`config.mk`:
```
export PLATFORM = ihp-sg13g2
export DESIGN_NAME = snoop_responder
export DESIGN_NICKNAME = d
export VERILOG_FILES = /design/src/rtl/cache_coherence_pkg.sv /design/src/rtl/snoop_responder.sv
export SDC_FILE = /design/constraint.sdc
export NUM_CORES = 1
export LEC_CHECK = 0
export BUFFER_PORTS_ARGS = -buffer_cell sg13g2_buf_2
export CAP_MARGIN = 10
export CORE_MARGIN = 20
export CORE_UTILIZATION = 45
export CTS_CLUSTER_DIAMETER = 200
export DETAILED_ROUTE_END_ITERATION = 7
export PLACE_DENSITY_LB_ADDON = 0.3
export SYNTH_ARGS = -nofsm -noshare
export SYNTH_HDL_FRONTEND = slang
export SYNTH_SLANG_ARGS = --single-unit
export TNS_END_PERCENT = 20
```
`constraint.sdc`:
```
create_clock -name clk -period 2.2 [get_ports clk]
set_clock_uncertainty 0.05 [all_clocks]
set_input_delay 0.11 -clock clk [delete_from_list [all_inputs] [get_ports clk]]
set_output_delay 0.11 -clock clk [all_outputs]
set_load 0.02 [all_outputs]
```
`src/rtl/cache_coherence_pkg.sv`:
```
// Shared coherence types: bus snoop ops, MESI line states and the
// snoop responder FSM states, plus the MESI snoop next-state function.
package cache_coherence_pkg;

    typedef enum logic [1:0] {
        OP_NONE    = 2'b00,
        OP_BUSRD   = 2'b01,
        OP_BUSUPGR = 2'b10,
        OP_BUSRDX  = 2'b11
    } bus_op_t;

    typedef enum logic [1:0] {
        MESI_I = 2'b00,
        MESI_S = 2'b01,
        MESI_E = 2'b10,
        MESI_M = 2'b11
    } mesi_t;

    typedef enum logic [1:0] {
        SNP_IDLE    = 2'b00,
        SNP_LOOKUP  = 2'b01,
        SNP_RESPOND = 2'b10
    } snoop_state_t;

    // New local state after another agent's op is observed on the bus.
    function automatic mesi_t mesi_snoop_next(input bus_op_t op,
                                              input mesi_t cur);
        mesi_t nxt;
        nxt = cur;
        case (op)
            OP_BUSRD:              if (cur != MESI_I) nxt = MESI_S;
            OP_BUSUPGR, OP_BUSRDX: nxt = MESI_I;
            default:               nxt = cur;
        endcase
        return nxt;
    endfunction

endpackage

```
`src/rtl/snoop_responder.sv`:
```
// Snoop responder: looks up snooped bus ops in the local L1 array,
// supplies data, downgrades MESI state and flags illegal upgrades.
module snoop_responder
    import cache_coherence_pkg::*;
#(
    parameter int INDEX_BITS = 6,
    parameter int TAG_BITS   = 30 - INDEX_BITS
) (
    input  logic                  clk,
    input  logic                  reset,
    input  logic [1:0]            bus_operation_in,
    input  logic [31:0]           bus_address_in,
    output logic [31:0]           bus_data_out,
    output logic                  cache_hit_out,
    output logic                  dirty_out,
    output logic                  snoop_busy,
    output logic                  arr_rd_en,
    output logic [INDEX_BITS-1:0] arr_index,
    input  logic [TAG_BITS-1:0]   arr_tag_in,
    input  logic [1:0]            arr_state_in,
    input  logic [31:0]           arr_data_in,
    output logic                  arr_wr_en,
    output logic [1:0]            arr_state_out,
    output logic                  protocol_err
);

    snoop_state_t          state;
    logic                  armed;
    bus_op_t               op_q;
    logic [TAG_BITS-1:0]   tag_q;
    logic [INDEX_BITS-1:0] idx_q;
    logic                  wr_q;

    bus_op_t op_in;
    logic    accept;
    mesi_t   cur_state;
    mesi_t   nxt_state;
    logic    hit;
    logic    supply;
    logic    illegal;
    logic    unused_addr;

    assign op_in       = bus_op_t'(bus_operation_in);
    assign unused_addr = ^bus_address_in[1:0];

    // Accept a fresh op only from IDLE; a held op needs a NONE to re-arm.
    assign accept = !reset && (state == SNP_IDLE)
                  && (op_in != OP_NONE) && armed;

    assign arr_rd_en  = accept;
    assign arr_index  = accept ? bus_address_in[INDEX_BITS+1:2] : idx_q;
    assign snoop_busy = accept || (!reset && state != SNP_IDLE);
    // Reset in RESPOND must not let the state write reach the array.
    assign arr_wr_en  = wr_q && !reset;

    // Decode the array read returned during LOOKUP.
    always_comb begin
        cur_state = mesi_t'(arr_state_in);
        hit       = (arr_tag_in == tag_q) && (cur_state != MESI_I);
        nxt_state = mesi_snoop_next(op_q, cur_state);
        supply    = hit && !(op_q == OP_BUSUPGR && cur_state == MESI_S);
        illegal   = hit && (op_q == OP_BUSUPGR) && (cur_state != MESI_S);
    end

    // Snoop FSM with one-cycle registered response pulse in RESPOND.
    always_ff @(posedge clk) begin
        if (reset) begin
            state         <= SNP_IDLE;
            armed         <= 1'b1;
            op_q          <= OP_NONE;
            tag_q         <= '0;
            idx_q         <= '0;
            wr_q          <= 1'b0;
            cache_hit_out <= 1'b0;
            dirty_out     <= 1'b0;
            bus_data_out  <= 32'h0;
            arr_state_out <= 2'b00;
            protocol_err  <= 1'b0;
        end else begin
            wr_q          <= 1'b0;
            cache_hit_out <= 1'b0;
            dirty_out     <= 1'b0;
            bus_data_out  <= 32'h0;
            arr_state_out <= 2'b00;
            if (op_in == OP_NONE) begin
                armed <= 1'b1;
            end else if (accept) begin
                armed <= 1'b0;
            end
            case (state)
                SNP_IDLE: begin
                    if (accept) begin
                        op_q  <= op_in;
                        tag_q <= bus_address_in[31:INDEX_BITS+2];
                        idx_q <= bus_address_in[INDEX_BITS+1:2];
                        state <= SNP_LOOKUP;
                    end
                end
                SNP_LOOKUP: begin
                    cache_hit_out <= hit;
                    dirty_out     <= supply && (cur_state == MESI_M);
                    bus_data_out  <= supply ? arr_data_in : 32'h0;
                    wr_q          <= hit && (nxt_state != cur_state);
                    arr_state_out <= hit ? nxt_state : MESI_I;
                    if (illegal) protocol_err <= 1'b1;
                    state         <= SNP_RESPOND;
                end
                SNP_RESPOND: state <= SNP_IDLE;
                default:     state <= SNP_IDLE;
            endcase
        end
    end

endmodule

```
`ihp-sg13g2_excerpts/config.mk`:
```
# Some lines of ihp-sg13g2/config.mk
# A value set with ?= is a default, which the design's own settings replace.
export DONT_USE_CELLS += \
sg13g2_lgcp_1 \
sg13g2_sighold \
sg13g2_slgcp_1 \
sg13g2_dfrbp_2
export IO_PLACER_V ?= Metal2
export IO_PLACER_H ?= Metal3
export MIN_ROUTING_LAYER    ?= Metal2
export MAX_ROUTING_LAYER    ?= Metal5
```
`ihp-sg13g2_excerpts/tech.lef`:
```
# Some lines of ihp-sg13g2/lef/sg13g2_tech.lef
LAYER Metal2
  TYPE ROUTING ;
  DIRECTION VERTICAL ;
  PITCH 0.48 ;
  WIDTH 0.20 ;
END Metal2
LAYER Metal3
  TYPE ROUTING ;
  DIRECTION HORIZONTAL ;
  PITCH 0.42 ;
  WIDTH 0.20 ;
END Metal3
LAYER Metal4
  TYPE ROUTING ;
  DIRECTION VERTICAL ;
  PITCH 0.48 ;
  WIDTH 0.20 ;
END Metal4
LAYER Metal5
  TYPE ROUTING ;
  DIRECTION HORIZONTAL ;
  PITCH 0.42 ;
  WIDTH 0.20 ;
END Metal5
# Some lines of ihp-sg13g2/lef/sg13g2_stdcell.lef
SITE CoreSite
  CLASS CORE ;
  SIZE 0.48 BY 3.78 ;
END CoreSite
```
`ihp-sg13g2_excerpts/setRC.tcl`:
```
# Some lines of ihp-sg13g2/setRC.tcl
# kohm/um and pF/um, for estimates until the routed wires are extracted.
set_layer_rc -layer Metal2 -resistance 2.53519E-03 -capacitance 1.69121E-04
set_layer_rc -layer Metal3 -resistance 1.54329E-03 -capacitance 1.82832E-04
set_layer_rc -layer Metal4 -resistance 6.31424E-04 -capacitance 1.66454E-04
set_layer_rc -layer Metal5 -resistance 6.84051E-04 -capacitance 8.57431E-05
set_wire_rc -signal -resistance 2.07259E-03 -capacitance 1.73072E-04
set_wire_rc -clock -resistance 2.48603E-03 -capacitance 1.44812E-04
```
`ihp-sg13g2_excerpts/cells.lib`:
```
/* Parts of the Liberty data used for synthesis and timing (excerpt, values as in the source). It
   holds, for a selection of cell families, the type with the most instances after synthesis (run
   1). Some cells of the worst setup path after synthesis (run 1) are included. Delay tables are
   given for some arcs of that path. Where several tables fit an arc's edges, the slowest sets its
   delay; tables that set no delay on this path are left out. Other cells, attributes and tables are
   omitted. */
/* ihp-sg13g2/lib/sg13g2_stdcell_typ_1p20V_25C.lib */
library (sg13g2_stdcell_typ_1p20V_25C) {
  delay_model : table_lookup;
  capacitive_load_unit (1,pf);
  leakage_power_unit : "1pW";
  time_unit : "1ns";
  voltage_unit : "1V";
  input_threshold_pct_fall : 50;
  input_threshold_pct_rise : 50;
  nom_temperature : 25;
  nom_voltage : 1.2;
  output_threshold_pct_fall : 50;
  output_threshold_pct_rise : 50;
  slew_lower_threshold_pct_fall : 20;
  slew_lower_threshold_pct_rise : 20;
  slew_upper_threshold_pct_fall : 80;
  slew_upper_threshold_pct_rise : 80;
  operating_conditions (sg13g2_stdcell_typ_1p20V_25C) {
    process : 1;
    temperature : 25;
    voltage : 1.2;
  }
  lu_table_template (TIMING_DELAY_7x7ds1) {
    variable_1 : input_net_transition;
    variable_2 : total_output_net_capacitance;
  }
  cell (sg13g2_a21oi_1) {
    area : 9.072;
    cell_leakage_power : 114.477;
    pin (Y) {
      direction : "output";
      function : "!((A1*A2)+B1)";
    }
    pin (A1) {
      direction : "input";
      capacitance : 0.00301392;
      rise_capacitance : 0.00298592;
      fall_capacitance : 0.00304192;
    }
    pin (A2) {
      direction : "input";
      capacitance : 0.00304949;
      rise_capacitance : 0.00309582;
      fall_capacitance : 0.00300316;
    }
    pin (B1) {
      direction : "input";
      capacitance : 0.00287829;
      rise_capacitance : 0.0029488;
      fall_capacitance : 0.00280779;
    }
  }
  cell (sg13g2_and2_1) {
    area : 9.072;
    cell_leakage_power : 137.61;
    pin (X) {
      direction : "output";
      function : "(A*B)";
    }
    pin (A) {
      direction : "input";
      capacitance : 0.00254256;
      rise_capacitance : 0.00254437;
      fall_capacitance : 0.00254074;
    }
    pin (B) {
      direction : "input";
      capacitance : 0.00253612;
      rise_capacitance : 0.0025895;
      fall_capacitance : 0.00248274;
    }
  }
  cell (sg13g2_buf_8) {
    area : 23.5872;
    pin (X) {
      direction : "output";
      function : "A";
      timing () {
        related_pin : "A";
        timing_sense : positive_unate;
        timing_type : combinational;
        cell_rise (TIMING_DELAY_7x7ds1) {
          index_1 ("0.0186, 0.0966, 0.174, 0.3294, 0.6408, 1.263, 2.5074");
          index_2 ("0.001, 0.1872, 0.312, 0.5184, 0.864, 1.44, 2.4");
          values ( \
            "0.0558704, 0.128711, 0.172578, 0.244419, 0.365035, 0.565099, 0.898737", \
            "0.0936785, 0.167695, 0.211413, 0.283443, 0.403843, 0.604508, 0.938082", \
            "0.118276, 0.194256, 0.23788, 0.309986, 0.430223, 0.630608, 0.964049", \
            "0.153844, 0.234287, 0.277558, 0.348997, 0.468887, 0.668695, 1.00243", \
            "0.202884, 0.292883, 0.335451, 0.406911, 0.526009, 0.725633, 1.05896", \
            "0.269509, 0.377137, 0.419155, 0.489546, 0.608051, 0.806617, 1.13888", \
            "0.359444, 0.487487, 0.536873, 0.606497, 0.725066, 0.923544, 1.25452" \
          );
        }
      }
    }
    pin (A) {
      direction : "input";
      capacitance : 0.00856578;
      rise_capacitance : 0.00870885;
      fall_capacitance : 0.00842272;
    }
  }
  cell (sg13g2_dfrbpq_1) {
    area : 48.9888;
    cell_leakage_power : 510.516;
    pin (Q) {
      direction : "output";
      function : "IQ";
    }
    pin (CLK) {
      direction : "input";
      capacitance : 0.00276968;
      rise_capacitance : 0.00296935;
      fall_capacitance : 0.00253673;
    }
    pin (D) {
      direction : "input";
      capacitance : 0.00141962;
      rise_capacitance : 0.00140953;
      fall_capacitance : 0.00142972;
    }
    pin (RESET_B) {
      direction : "input";
      capacitance : 0.00508666;
      rise_capacitance : 0.00509659;
      fall_capacitance : 0.00507838;
    }
    ff (IQ,IQN) {
      clear : "RESET_B'";
      clocked_on : "CLK";
      next_state : "D";
    }
  }
  cell (sg13g2_nand2_1) {
    area : 7.2576;
    cell_leakage_power : 81.2456;
    pin (Y) {
      direction : "output";
      function : "!(A*B)";
    }
    pin (A) {
      direction : "input";
      capacitance : 0.00288593;
      rise_capacitance : 0.00292764;
      fall_capacitance : 0.00284422;
    }
    pin (B) {
      direction : "input";
      capacitance : 0.00297812;
      rise_capacitance : 0.00309603;
      fall_capacitance : 0.0028602;
    }
  }
  cell (sg13g2_nor4_2) {
    area : 21.7728;
    pin (Y) {
      direction : "output";
      function : "!(A+B+C+D)";
      timing () {
        related_pin : "C";
        timing_sense : negative_unate;
        timing_type : combinational;
        cell_rise (TIMING_DELAY_7x7ds1) {
          index_1 ("0.0186, 0.0966, 0.174, 0.3294, 0.6408, 1.263, 2.5074");
          index_2 ("0.001, 0.0468, 0.078, 0.1296, 0.216, 0.36, 0.6");
          values ( \
            "0.0914896, 0.366506, 0.550948, 0.855455, 1.36546, 2.2153, 3.6316", \
            "0.115165, 0.392629, 0.577629, 0.883228, 1.39341, 2.24354, 3.6603", \
            "0.13108, 0.416917, 0.602156, 0.908036, 1.41844, 2.26848, 3.6865", \
            "0.153907, 0.466131, 0.653109, 0.959166, 1.47017, 2.32141, 3.73868", \
            "0.184139, 0.555214, 0.753106, 1.06475, 1.57717, 2.42881, 3.84633", \
            "0.230443, 0.693614, 0.92144, 1.25852, 1.78741, 2.64101, 4.05772", \
            "0.308915, 0.898428, 1.17894, 1.57503, 2.16212, 3.05847, 4.48963" \
          );
        }
      }
    }
    pin (A) {
      direction : "input";
      capacitance : 0.00575888;
      rise_capacitance : 0.00569235;
      fall_capacitance : 0.0058254;
    }
    pin (B) {
      direction : "input";
      capacitance : 0.00571716;
      rise_capacitance : 0.00569981;
      fall_capacitance : 0.0057345;
    }
    pin (C) {
      direction : "input";
      capacitance : 0.00567206;
      rise_capacitance : 0.00570015;
      fall_capacitance : 0.00564397;
    }
    pin (D) {
      direction : "input";
      capacitance : 0.00553397;
      rise_capacitance : 0.00571868;
      fall_capacitance : 0.00534926;
    }
  }
  cell (sg13g2_xor2_1) {
    area : 14.5152;
    pin (X) {
      direction : "output";
      function : "(A^B)";
      timing () {
        related_pin : "A";
        timing_sense : positive_unate;
        timing_type : combinational;
        when : "!B";
        cell_fall (TIMING_DELAY_7x7ds1) {
          index_1 ("0.0186, 0.0966, 0.174, 0.3294, 0.6408, 1.263, 2.5074");
          index_2 ("0.001, 0.0234, 0.039, 0.0648, 0.108, 0.18, 0.3");
          values ( \
            "0.0876569, 0.14919, 0.184604, 0.242274, 0.338195, 0.498148, 0.764441", \
            "0.116582, 0.179129, 0.214719, 0.272396, 0.368409, 0.528318, 0.794548", \
            "0.136023, 0.200303, 0.236138, 0.293985, 0.390034, 0.549977, 0.81617", \
            "0.163493, 0.231387, 0.267732, 0.325972, 0.422253, 0.582286, 0.848592", \
            "0.200369, 0.275194, 0.312101, 0.370525, 0.467085, 0.627113, 0.893646", \
            "0.24492, 0.331652, 0.371307, 0.431074, 0.527331, 0.686868, 0.953072", \
            "0.297372, 0.403567, 0.447461, 0.510673, 0.610219, 0.771022, 1.03849" \
          );
        }
      }
    }
    pin (A) {
      direction : "input";
      capacitance : 0.00574527;
      rise_capacitance : 0.00581365;
      fall_capacitance : 0.00567688;
    }
    pin (B) {
      direction : "input";
      capacitance : 0.00513561;
      rise_capacitance : 0.00521677;
      fall_capacitance : 0.00505445;
    }
  }
}
```
## Word-level counts from Yosys, hierarchy flattened

Cells that the tools add are included.
W data, S select, Z words.

| storage, ports and cells | value |
|---|---|
| bits in registers | 73 |
| bits of input ports | 94 |
| output and inout bits | 46 |
| logic and storage cells | 56 |

| cells by class | value |
|---|---|
| equal/unequal tests | 10 |
| muxes and demuxes | 5 |
| bitwise operators | 3 |
| reduce and logical (&&, ||, !) cells | 27 |

Operators by type and width:

| cell | number |
|---|---|
| $eq A24 B24 Y1 | 1 |
| $logic_and A1 B1 Y1 | 12 |
| $pmux W2 S2 | 2 |
| $eq A2 B1 Y1 const B | 3 |
| $eq A2 B2 Y1 const B | 3 |
| $mux W6 | 1 |
| $reduce_bool A2 Y1 | 3 |
| $reduce_or A2 Y1 | 3 |
| $reduce_or A3 Y1 | 2 |
| $logic_not A2 Y1 | 2 |
| $mux W2 | 2 |
| $reduce_and A2 Y1 | 2 |
| $not A1 Y1 | 3 |
| $logic_not A1 Y1 | 2 |
| $ne A2 B1 Y1 const B | 1 |
| $ne A2 B2 Y1 | 1 |
| $ne A2 B2 Y1 const B | 1 |
| $logic_or A1 B1 Y1 | 1 |

## Depth between registers and ports, before layout

Gate-level depths: netlist (run 1).

| depth | value |
|---|---|
| word-level depth | 6 |
| gate-level depth with buffers | 9 |
| gate-level depth less buffers | 6 |

## Worst setup path after synthesis (run 1)

No wires, ideal clock.

| timing | value |
|---|---|
| path kind | reg2reg |
| from | reg tag_q[20] |
| to | reg bus_data_out[0] |
| setup time | 0.116 ns |
| data arrival time | 1.123 ns |
| data required time | 2.034 ns |
| slack | 0.911 ns |
| cell stages (with the launch flop) | 7 |
| path buffers | 1 |
| period minus slack after synthesis | 1.289 ns |
| path through | dfrbpq_1 xor2_1 nor4_2 nand4_1 nor4_2 buf_8 and2_1 |

| between the ends | value |
|---|---|
| word-level cells in the longest chain between the ends | 5 |

Ends and longest elaborated chain:

| item | RTL line | text |
|---|---|---|
| start: declaration | snoop_responder.sv:30 | `logic [TAG_BITS-1:0] tag_q;` |
| start signal: assignment | snoop_responder.sv:94 | `tag_q <= bus_address_in[31:INDEX_BITS+2];` |
| $eq A24 B24 Y1 | snoop_responder.sv:59 | `hit = (arr_tag_in == tag_q) && (cur_state != MESI_I);` |
| $logic_and A1 B1 Y1 | snoop_responder.sv:59 |  |
| $logic_and A1 B1 Y1 | snoop_responder.sv:61 | `supply = hit && !(op_q == OP_BUSUPGR && cur_state == MESI_S);` |
| $not A1 Y1 (no line) | n/a |  |
| $reduce_or A3 Y1 (no line) | n/a |  |
| end signal: assignment | snoop_responder.sv:102 | `bus_data_out <= supply ? arr_data_in : 32'h0;` |
| end: declaration | snoop_responder.sv:13 | `output logic [31:0] bus_data_out,` |

Every way passes these cells.
A chain may end at the register's enable or synchronous reset.

## Worst setup path in the final report (run 1)

| timing | value |
|---|---|
| from | in reset |
| to | out arr_rd_en |

| between the ends | value |
|---|---|
| word-level cells in the longest chain between the ends | 4 |

Ends and longest elaborated chain:

| item | RTL line | text |
|---|---|---|
| start: declaration | snoop_responder.sv:10 | `input logic reset,` |
| $logic_not A1 Y1 | snoop_responder.sv:47 | `assign accept = !reset && (state == SNP_IDLE)` |
| $logic_and A1 B1 Y1 | snoop_responder.sv:47 |  |
| $logic_and A1 B1 Y1 (2 in series) | snoop_responder.sv:48 | `&& (op_in != OP_NONE) && armed;` |
| end: declaration | snoop_responder.sv:17 | `output logic arr_rd_en,` |

Every way passes these cells.

## Use of the excerpt's cells after synthesis (run 1)

Cells by type:

| cell type | number | area (sq um) |
|---|---|---|
| dfrbpq_1 | 73 | 3576.2 |
| nand2_1 | 54 | 391.9 |
| and2_1 | 32 | 290.3 |
| a21oi_1 | 29 | 263.1 |
| xor2_1 | 19 | 275.8 |
| nor4_2 | 5 | 108.9 |
| buf_8 | 3 | 70.8 |
| types not in the excerpt (19) | 61 | 606.0 |
| all cells | 276 | 5582.9 |

## Cell delays on the worst setup path before layout (run 1)

No wires, ideal clock.

| launch | value |
|---|---|
| path kind | reg2reg |
| clock arrival at the launching flip-flop | 0.0000 ns |

Arcs:

| cell type | pins | edge in and out | slew at the input (ns) | fanout | output load (pF) | cell delay (ns) |
|---|---|---|---|---|---|---|
| dfrbpq_1 | CLK->Q | rise->fall | 0.0000 | 2 | 0.0085 | 0.1637 |
| xor2_1 | A->X | fall->fall | 0.0361 | 1 | 0.0058 | 0.1074 |
| nor4_2 | A->Y | fall->rise | 0.0568 | 1 | 0.0031 | 0.1364 |
| nand4_1 | D->Y | rise->fall | 0.0920 | 2 | 0.0079 | 0.1634 |
| nor4_2 | C->Y | fall->rise | 0.1308 | 5 | 0.0313 | 0.3082 |
| buf_8 | A->X | rise->rise | 0.3223 | 10 | 0.0259 | 0.1630 |
| and2_1 | B->X | rise->rise | 0.0403 | 1 | 0.0014 | 0.0807 |

| at the end point | value |
|---|---|
| data arrival time | 1.1228 ns |
| data required time | 2.0341 ns |
| slack | 0.9113 ns |

==> results.cfg, run 1 <==
[logic_synthesis]
synth.lib_cells_used.distinct = 26
synth-main-ff-cell = sg13g2_dfrbpq_1
postSynthCellCount = 276
most_used_standard_cell_by_instance_count_after_synthesis = sg13g2_dfrbpq_1
yosys_register_bits = 73
ys.warnings.count = 1
synth_top_area_share_pct = 64.1
synth_top_area_cell = sg13g2_dfrbpq_1
syn-mean-instance-area_um2 = 20.2
synthTopCellsByArea = sg13g2_dfrbpq_1, sg13g2_nand2_1, sg13g2_and2_1
post_synth_instance_area_mm2 = 0.00558
ys_top_cells_by_count = sg13g2_dfrbpq_1, sg13g2_nand2_1, sg13g2_and2_1
synth-seq-area-share_pct = 64.1

[worst_setup_path]
worst-path-buf-inv = 6
worst-endpoint-required_ps = 2040
crit_path_cell_trace = dlygate4sd3_1 -> buf_2 -> nor2_1 -> nand3_1 -> inv_2 -> buf_1 -> buf_1 -> buf_2
end_kind = output pin
critical_path.max_stage_delay_ps = 360
timing_worst_setup_path_type = input port to output pin
startpoint_type = input port
worstPathArrival_ps = 1760
cpLargestDelayFamily = buffers and inverters
critical_path.max_fanout = 8
cp_slowest_cell = sg13g2_dlygate4sd3_1

[power]
pwr-share-comb_pct = 9.0
switching_fraction_of_total_power_pct = 16.0
switching_power_mw = 0.488
power.share.sequential_pct = 60.9
power-per-cell-area_mw_per_mm2 = 345
static-leakage-power_nw = 256
total_power_mw = 3.05
irDropWorstVdd_v = 0.00484
power_report.internal_total_mw = 2.56
power.clock.fraction_pct = 30.1

[timing]
timing.hold.ws_ps = 24.7
max_slew_margin_pct = 85.3
tightestPinTransition_ps = 369
fmaxAchievable_mhz = 520
report.final.setup_viol = 0
tns_ps = 0
final_max_slew_viol_count = 0
final_report_hold_violation_count = 0
unrepaired_setup_endpoints_after_global_routing = false
fanout_violations = 1
post-route-min-period_ps = 1920
timing.final.crit_share_pct = 87.4

[floorplan]
die_area_mm2 = 0.0229
core_region_area_mm2 = 0.0117
core.rowCount = 28
top_level_ports = 140
well_tap_count = 0
die_y_um = 151
die_width_um = 151
initial_core_util_pct = 47.6

[cells_and_area]
antennaDiodeCount = 0
final_nets = 668
drive_gt1_share_pct = 28.0
area_growth_syn_to_layout_pct = 58.2

[cts]
clk_latency_ps = 330
clk_path_buf_depth = 2
post-cts-setup-buffers = 0
tritoncts_clock_tree = built
clock-root-buffer = sg13g2_buf_4
cts_num_sinks = 73
tritoncts.num_buffers = 17
path_clk_slew_ps = 40
htree_num_levels = 4

[routing]
via_count = 2654
postRouteAntennaNets = 0
remaining_drc_errors = 0
detailedRoute.firstIterationViolations = 127
via_per_inst = 4.58
firstDrtPassIters = 4
avgRoutedWirePerCell_um = 24.0
detail_route.wirelength_mm = 13.9

[worst_hold_path]
timing.hold.worst.class = input port to flop

[run_status]
violations = max-fanout violations
outcome = finished, violations left

[grt]
grt_util_all_layers_pct = 8.47
first_global_vias = 2881
first_pass_grt_wire_length_mm = 21.1
overflow_left_after_global_routing = 0
grt_antenna_before_repair = 0
grt_start_max_net_pins = 17

[place]
buffer_ports.inserted = 137
hpwlAfterDp_mm = 9.74
gp_congestion = 0.580

[job]
maxCapViolCount = 0
-- layout by cell type (no fill, tap or decap), types with 2 or more instances in the layout --
cell	netlist	routed
sg13g2_inv_1	7	14
sg13g2_dfrbpq_1	73	73
sg13g2_nor2b_1	11	11
sg13g2_buf_2	4	137
sg13g2_a21oi_1	29	29
sg13g2_o21ai_1	3	3
sg13g2_nor4_2	5	5
sg13g2_buf_8	3	16
sg13g2_buf_1	6	17
sg13g2_and2_1	32	32
sg13g2_nand4_1	2	2
sg13g2_dlygate4sd3_1	0	67
sg13g2_nor2_1	5	5
sg13g2_tiehi	1	73
sg13g2_xnor2_1	3	3
sg13g2_xor2_1	19	19
sg13g2_nor4_1	3	3
sg13g2_nor3_1	3	3
sg13g2_nand2_1	54	54
sg13g2_mux2_1	6	6
-- area by class of cell --
cell class	count	area [um^2]
Multi-Input combinational cell	180	1790
Fill cell	480	2900
Timing Repair Buffer	221	2460
Tie cell	73	530
Inverter	8	45.4
Clock inverter	7	38.1
Clock buffer	17	392
Sequential cell	73	3580
-- registers in the layout, indices dropped and copies added (netlist names) --
name	flops
bus_data_out	32
tag_q	24
idx_q	6
arr_state_out	2
op_q	2
state	2
armed	1
cache_hit_out	1
dirty_out	1
protocol_err	1
wr_q	1
-- worst paths after layout --
kind / start / to / slack [ps] / cells past startpoint
worst max-delay path: reset / arr_rd_en / 280 / 8
worst min-delay path: bus_address_in[3] / idx_q[1]$_SDFFE_PP0P_ / 20 / 3
worst max register to register: state[1]$_SDFFE_PP0P_ / tag_q[17]$_SDFFE_PP0P_ / 590 / 7
worst min register to register: state[1]$_SDFFE_PP0P_ / state[1]$_SDFFE_PP0P_ / 220 / 1
-- tightest hold or removal path, cell delays in order --
cell	delay, ps
sg13g2_buf_2	60
sg13g2_mux2_1	120
sg13g2_nor2b_1	80
-- metrics by stage --
step	setup WS [ps]	cells	utilization (%)	area, um^2
after global placement	606	488	62.3	7310
after detailed placement	568	488	62.3	7310
after global routing	118	579	75.2	8830
after floorplan	911	348	-	6110
final	278	579	75.2	8830
after CTS	246	579	75.2	8830
-- cell families (layout without fill, tap and decap cells) --
group / Yosys count / in the layout / synth area share, %
compound gates: 32 / 32 / 5.20
xor+xnor: 22 / 22 / 5.72
buf+inv: 22 / 253 / 3.77
flops: 73 / 73 / 64.1
mux: 6 / 6 / 1.95
other cells: 1 / 73 / 0.130
simple gates: 120 / 120 / 19.2
-- routing by layer --
metal	vias to the layer above	wire length [um]	track usage (%)	share of wire (%)
Metal5	-	0	0	0
Metal1	1473	-	-	-
Metal2	1157	8070	22.9	58
Metal3	24	5700	12.3	41
Metal4	0	120	0	0.86
-- timing repair --
| item | 4_1_cts | 5_1_grt |
|---|---|---|
| hold buffers | 67 | 0 |
| resized for setup | 0 | 0 |
| endpoints found under the hold margin | 69 | 0 |
-- power groups by stage --
stage                     clock network [mW]  registers, mW  logic, mW
after floorplan                            0           1.87      0.110
final                                  0.916           1.86      0.274
after global placement                     0           1.87      0.190
after detailed placement                   0           1.88      0.195
after CTS                              0.935           1.86      0.269
after global routing                   0.987           1.86      0.300
No activity file was read; power rests on OpenSTA's default activity.
==> run 2, diff against run 1 <==
--- a/config.mk
+++ b/config.mk
@@ -7,8 +7,9 @@
 export LEC_CHECK = 0
 export BUFFER_PORTS_ARGS = -buffer_cell sg13g2_buf_2
 export CAP_MARGIN = 10
-export CORE_MARGIN = 20
+export CORE_MARGIN = 22
 export CORE_UTILIZATION = 45
+export CTS_BUF_LIST = sg13g2_buf_2
 export CTS_CLUSTER_DIAMETER = 200
 export DETAILED_ROUTE_END_ITERATION = 7
 export PLACE_DENSITY_LB_ADDON = 0.3
==> run 2 against run 1 <==
Effect of this change:
- the flow still finishes with violations (max-fanout violations)
- count of clock-buffer cells in the layout did not move
- cell count rose by 1.0%
- first-iteration DRC count fell by 23%
- wire length rose by 2.7%
- clock power fell by 50%
- flip-flop and latch count did not move
- combinational power rose by 2%
- critical path depth rose by 1
- die area rose by 5.4%
- total power fell by 15%
- non-clock buffer count rose by 6
- worst setup slack improved by 160 ps
- critical path type unchanged
- largest cell class unchanged
==> results.cfg, run 2 (synthesis results as in run 1) <==
[timing]
report.final.setup_viol = 0
fmaxAchievable_mhz = 567
fanout_violations = 1
tns_ps = 0
final_max_slew_viol_count = 0
timing.final.crit_share_pct = 80.2
timing.hold.ws_ps = 25.7
unrepaired_setup_endpoints_after_global_routing = false
post-route-min-period_ps = 1770
tightestPinTransition_ps = 294
final_report_hold_violation_count = 0
max_slew_margin_pct = 88.3

[worst_setup_path]
startpoint_type = input port
critical_path.max_fanout = 7
worst-endpoint-required_ps = 2040
worstPathArrival_ps = 1610
end_kind = output pin
timing_worst_setup_path_type = input port to output pin

[cells_and_area]
final-instance-count-excl-fill = 585
mostFrequentLayoutCell = sg13g2_buf_2
final_nets = 674
regMostFlops = bus_data_out
antennaDiodeCount = 0
area_growth_syn_to_layout_pct = 54.9
filler_cell_count = 547
drive_gt1_share_pct = 27.7
commonest_non_fill_non_tap_cells_in_the_layout = sg13g2_buf_2, sg13g2_dfrbpq_1, sg13g2_tiehi, sg13g2_dlygate4sd3_1, sg13g2_nand2_1
top_regs = bus_data_out (32), tag_q (24), idx_q (6)
number_of_flip_flops_under_the_largest_register_name = 32
final_core_utilization_pct = 71.1

[grt]
first_pass_grt_wire_length_mm = 21.1
grt_start_max_net_pins = 17
first_global_vias = 2826
overflow_left_after_global_routing = 0
grt_util_all_layers_pct = 8.20
grt_antenna_before_repair = 0

[place]
buffer_ports.inserted = 137
dp.cells = 493
hpwlAfterDp_mm = 10.0
gp_congestion = 0.555

[power]
static-leakage-power_nw = 283
irDropWorstVdd_v = 0.00270
power-per-cell-area_mw_per_mm2 = 299
total_power_mw = 2.58

[routing]
avgRoutedWirePerCell_um = 24.4
via_count = 2705
firstDrtPassIters = 4
highest_metal_layer_with_signal_wires = Metal4
routedLengthmetal2_mm = 8.25
postRouteAntennaNets = 0
detail_route.wirelength_mm = 14.3
detailedRoute.firstIterationViolations = 98
wl_metal4_um = 171
remaining_drc_errors = 0
via_per_inst = 4.62
route.metal3.wl_mm = 5.85

[run_status]
violations = max-fanout violations
outcome = finished, violations left

[cts]
clk_path_buf_depth = 2
hold_buffers = 66
clock-root-buffer = sg13g2_buf_2
post-cts-setup-buffers = 0
clk_latency_ps = 330
tritoncts_clock_tree = built
path_clk_slew_ps = 60
ctsResizeCount = 0
cts_num_sinks = 73
htree_num_levels = 4
tritoncts.num_buffers = 17

[floorplan]
core.rowCount = 29
core_region_area_mm2 = 0.0122
well_tap_count = 0
initial_core_util_pct = 45.9
die_y_um = 155
die_width_um = 155
die_area_mm2 = 0.0241
top_level_ports = 140

[worst_hold_path]
timing.hold.worst.class = input port to flop

[job]
maxCapViolCount = 0
[run 2: metal layers]
metal	vias up	global-route usage, %
Metal5	-	0
Metal4	0	0
Metal3	41	11.8
Metal2	1181	22.2
Metal1	1483	-
[run 2: critical path: stages]
cell                  delay (ps)
sg13g2_dlygate4sd3_1         350
sg13g2_buf_2                  90
sg13g2_nor2_1                 40
sg13g2_nor2_1                 80
sg13g2_nand3_1               280
sg13g2_inv_2                 150
sg13g2_buf_1                 190
sg13g2_mux2_1                210
sg13g2_buf_2                 110
[run 2: final timing paths]
path                     startpoint                           to  slack [ps]  depth (start not counted)
max             bus_operation_in[1]                 arr_index[1]         430                          9
min             bus_operation_in[0]           armed$_SDFFE_PP1P_          30                          4
max reg2reg  tag_q[19]$_SDFFE_PP0P_  bus_data_out[17]$_SDFF_PP0_         580                          7
min reg2reg   state[1]$_SDFFE_PP0P_        state[1]$_SDFFE_PP0P_         230                          1
[run 2: cell type report]
type | count | area [um^2] | share of cell area, %
clock buffers | 17 | 154 | 1.78
multi-input cells | 180 | 1790 | 20.7
tie cells | 73 | 530 | 6.13
repair buffers | 227 | 2510 | 29.1
clock inverters | 7 | 38.1 | 0.441
inverters | 8 | 45.4 | 0.525
flip-flops and latches | 73 | 3580 | 41.4
[run 2: through the flow]
stage	area [um^2]	setup slack, ps
floorplan	6110	911
CTS	8610	405
detailed placement	7340	576
global placement	7340	610
finish	8650	435
global route	8650	206
[run 2: where the power goes]
part,internal (mW),switching [mW],total (mW)
clock network,0.160,0.302,0.462
registers,1.83,0.0149,1.84
logic,0.162,0.116,0.279
==> run 3, diff against run 2 <==
==> constraint.sdc (replaced) <==
create_clock -name clk -period 1.6 [get_ports clk]
set_clock_uncertainty 0.05 [all_clocks]
set_input_delay 0.08 -clock clk [delete_from_list [all_inputs] [get_ports clk]]
set_output_delay 0.08 -clock clk [all_outputs]
set_load 0.02 [all_outputs]
==> run 3 against run 2 <==
Effect of this change:
- the flow still finishes with violations (max-fanout violations)
- first-iteration DRC count up 8.2%
- utilization up 0.40 points
- sequential share of layout area down 0.23 points
- critical path depth down 3
- combinational power up 38%
- register-to-register slack worse by 450 ps
- count of clock-buffer cells in the layout unchanged
- sequential power up 38%
- wire length down 7.1%
==> results.cfg, run 3 (synthesis results as in run 1) <==
[floorplan]
top_level_ports = 140
die_area_mm2 = 0.0241
die_y_um = 155
well_tap_count = 0
core_region_area_mm2 = 0.0122
die_width_um = 155
initial_core_util_pct = 45.9
core.rowCount = 29

[run_status]
outcome = finished, violations left
violations = max-fanout violations

[worst_setup_path]
worstPathArrival_ps = 1630
end_kind = flop
worst-endpoint-required_ps = 1760
critical_path.max_fanout = 6
startpoint_type = flop
timing_worst_setup_path_type = flop to flop
worst-r2r-cell-count = 6

[cts]
clk_latency_ps = 320
path_clk_slew_ps = 60
tritoncts.num_buffers = 17
clock-root-buffer = sg13g2_buf_2
tritoncts_clock_tree = built
cts_num_sinks = 73
clk_path_buf_depth = 2
htree_num_levels = 4

[routing]
detailedRoute.firstIterationViolations = 106
postRouteAntennaNets = 0
firstDrtPassIters = 4
detail_route.wirelength_mm = 13.3
avgRoutedWirePerCell_um = 22.6
via_count = 2656
remaining_drc_errors = 0
via_per_inst = 4.52

[cells_and_area]
commonest_non_fill_non_tap_cells_in_the_layout = sg13g2_buf_2, sg13g2_dfrbpq_1, sg13g2_tiehi, sg13g2_dlygate4sd3_1, sg13g2_nand2_1
top_regs = bus_data_out (32), tag_q (24), idx_q (6)
final_core_utilization_pct = 71.5
final_nets = 677
multiInputGateArea_mm2 = 0.00180
final-instance-count-excl-fill = 588
seq_area_mm2 = 0.00358
antennaDiodeCount = 0
number_of_flip_flops_under_the_largest_register_name = 32
drive_gt1_share_pct = 28.6
mostFrequentLayoutCell = sg13g2_buf_2
regMostFlops = bus_data_out
filler_cell_count = 564
area_growth_syn_to_layout_pct = 55.7

[power]
static-leakage-power_nw = 276
total_power_mw = 3.52
irDropWorstVdd_v = 0.00890
power-per-cell-area_mw_per_mm2 = 405

[timing]
post-route-min-period_ps = 1470
timing.final.crit_share_pct = 92.1
report.final.setup_viol = 0
fanout_violations = 1
final_report_hold_violation_count = 0
final_max_slew_viol_count = 0
unrepaired_setup_endpoints_after_global_routing = false
tns_ps = 0
max_slew_margin_pct = 92.2
timing.hold.ws_ps = 104
tightestPinTransition_ps = 195
fmaxAchievable_mhz = 679

[worst_hold_path]
min_path_cells = 5
timing.hold.worst.class = input port to flop

[grt]
grt_util_all_layers_pct = 7.58
overflow_left_after_global_routing = 0
grt_antenna_before_repair = 0
first_pass_grt_wire_length_mm = 19.7
first_global_vias = 2825
grt_start_max_net_pins = 17

[place]
hpwlAfterDp_mm = 9.90
buffer_ports.inserted = 137
gp_congestion = 0.555
dp.cells = 493

[job]
maxCapViolCount = 0
run 3: changes by cell type in the layout (fill, tap and decap cells not counted):
cell | previous run | this run
sg13g2_buf_1 | 22 | 21
sg13g2_buf_2 | 154 | 157
sg13g2_buf_4 | 0 | 1
sg13g2_nor2_1 | 5 | 4
sg13g2_nor2_2 | 0 | 1
sg13g2_nor4_1 | 3 | 2
sg13g2_nor4_2 | 5 | 6
run 3: per-stage QoR:
step	cell area [um^2]	worst slack, ps
2_1_floorplan	6110	311
3_3_place_gp	7350	172
3_5_place_dp	7350	154
4_1_cts	8650	16.3
5_1_grt	8690	0.475
6_report	8690	127
run 3: cell type report:
cell class                 count  share of cell area [%]
inverter                       8                   0.522
clock inverter                 7                   0.438
multi-input combinational    180                    20.7
timing repair buffer         230                    29.3
clock buffer                  17                    1.77
tie                           73                    6.09
sequential                    73                    41.1
run 3: critical path, cell delays in order, from the launching register on:
cell and delay, ps:
sg13g2_dfrbpq_1 200, sg13g2_xor2_1 110, sg13g2_nor4_2 160, sg13g2_nand4_1 160, sg13g2_or3_2 230, sg13g2_nor3_1 90, sg13g2_dlygate4sd3_1 380
run 3: routing by layer:
| metal | track usage, % | vias to the layer above | wire length [um] |
|---|---|---|---|
| Metal1 | - | 1490 | - |
| Metal2 | 20.0 | 1128 | 7430 |
| Metal3 | 11.4 | 38 | 5660 |
| Metal4 | 0 | 0 | 173 |
| Metal5 | 0 | - | 0 |
run 3: final timing paths:
kind                              endpoint  slack (ps)                   start
setup / recovery      dirty_out$_SDFF_PP0_         130  tag_q[20]$_SDFFE_PP0P_
hold / removal    cache_hit_out$_SDFF_PP0_         100          arr_tag_in[15]
setup reg to reg      dirty_out$_SDFF_PP0_         130  tag_q[20]$_SDFFE_PP0P_
hold reg to reg      state[1]$_SDFFE_PP0P_         250   state[1]$_SDFFE_PP0P_
run 3: repair_timing:
action / in CTS / in global routing
setup buffers: 0 / 3
endpoints found under the setup margin: 0 / 7
hold buffers: 68 / 0
gates resized for setup: 0 / 5
hold endpoints to repair: 71 / 0
run 3: where the power goes:
part / switching, mW / total (mW) / internal, mW
Clock: 0.386 / 0.605 / 0.219
Sequential: 0.0197 / 2.54 / 2.52
Combinational: 0.157 / 0.384 / 0.227
Total: 0.563 / 3.52 / 2.96
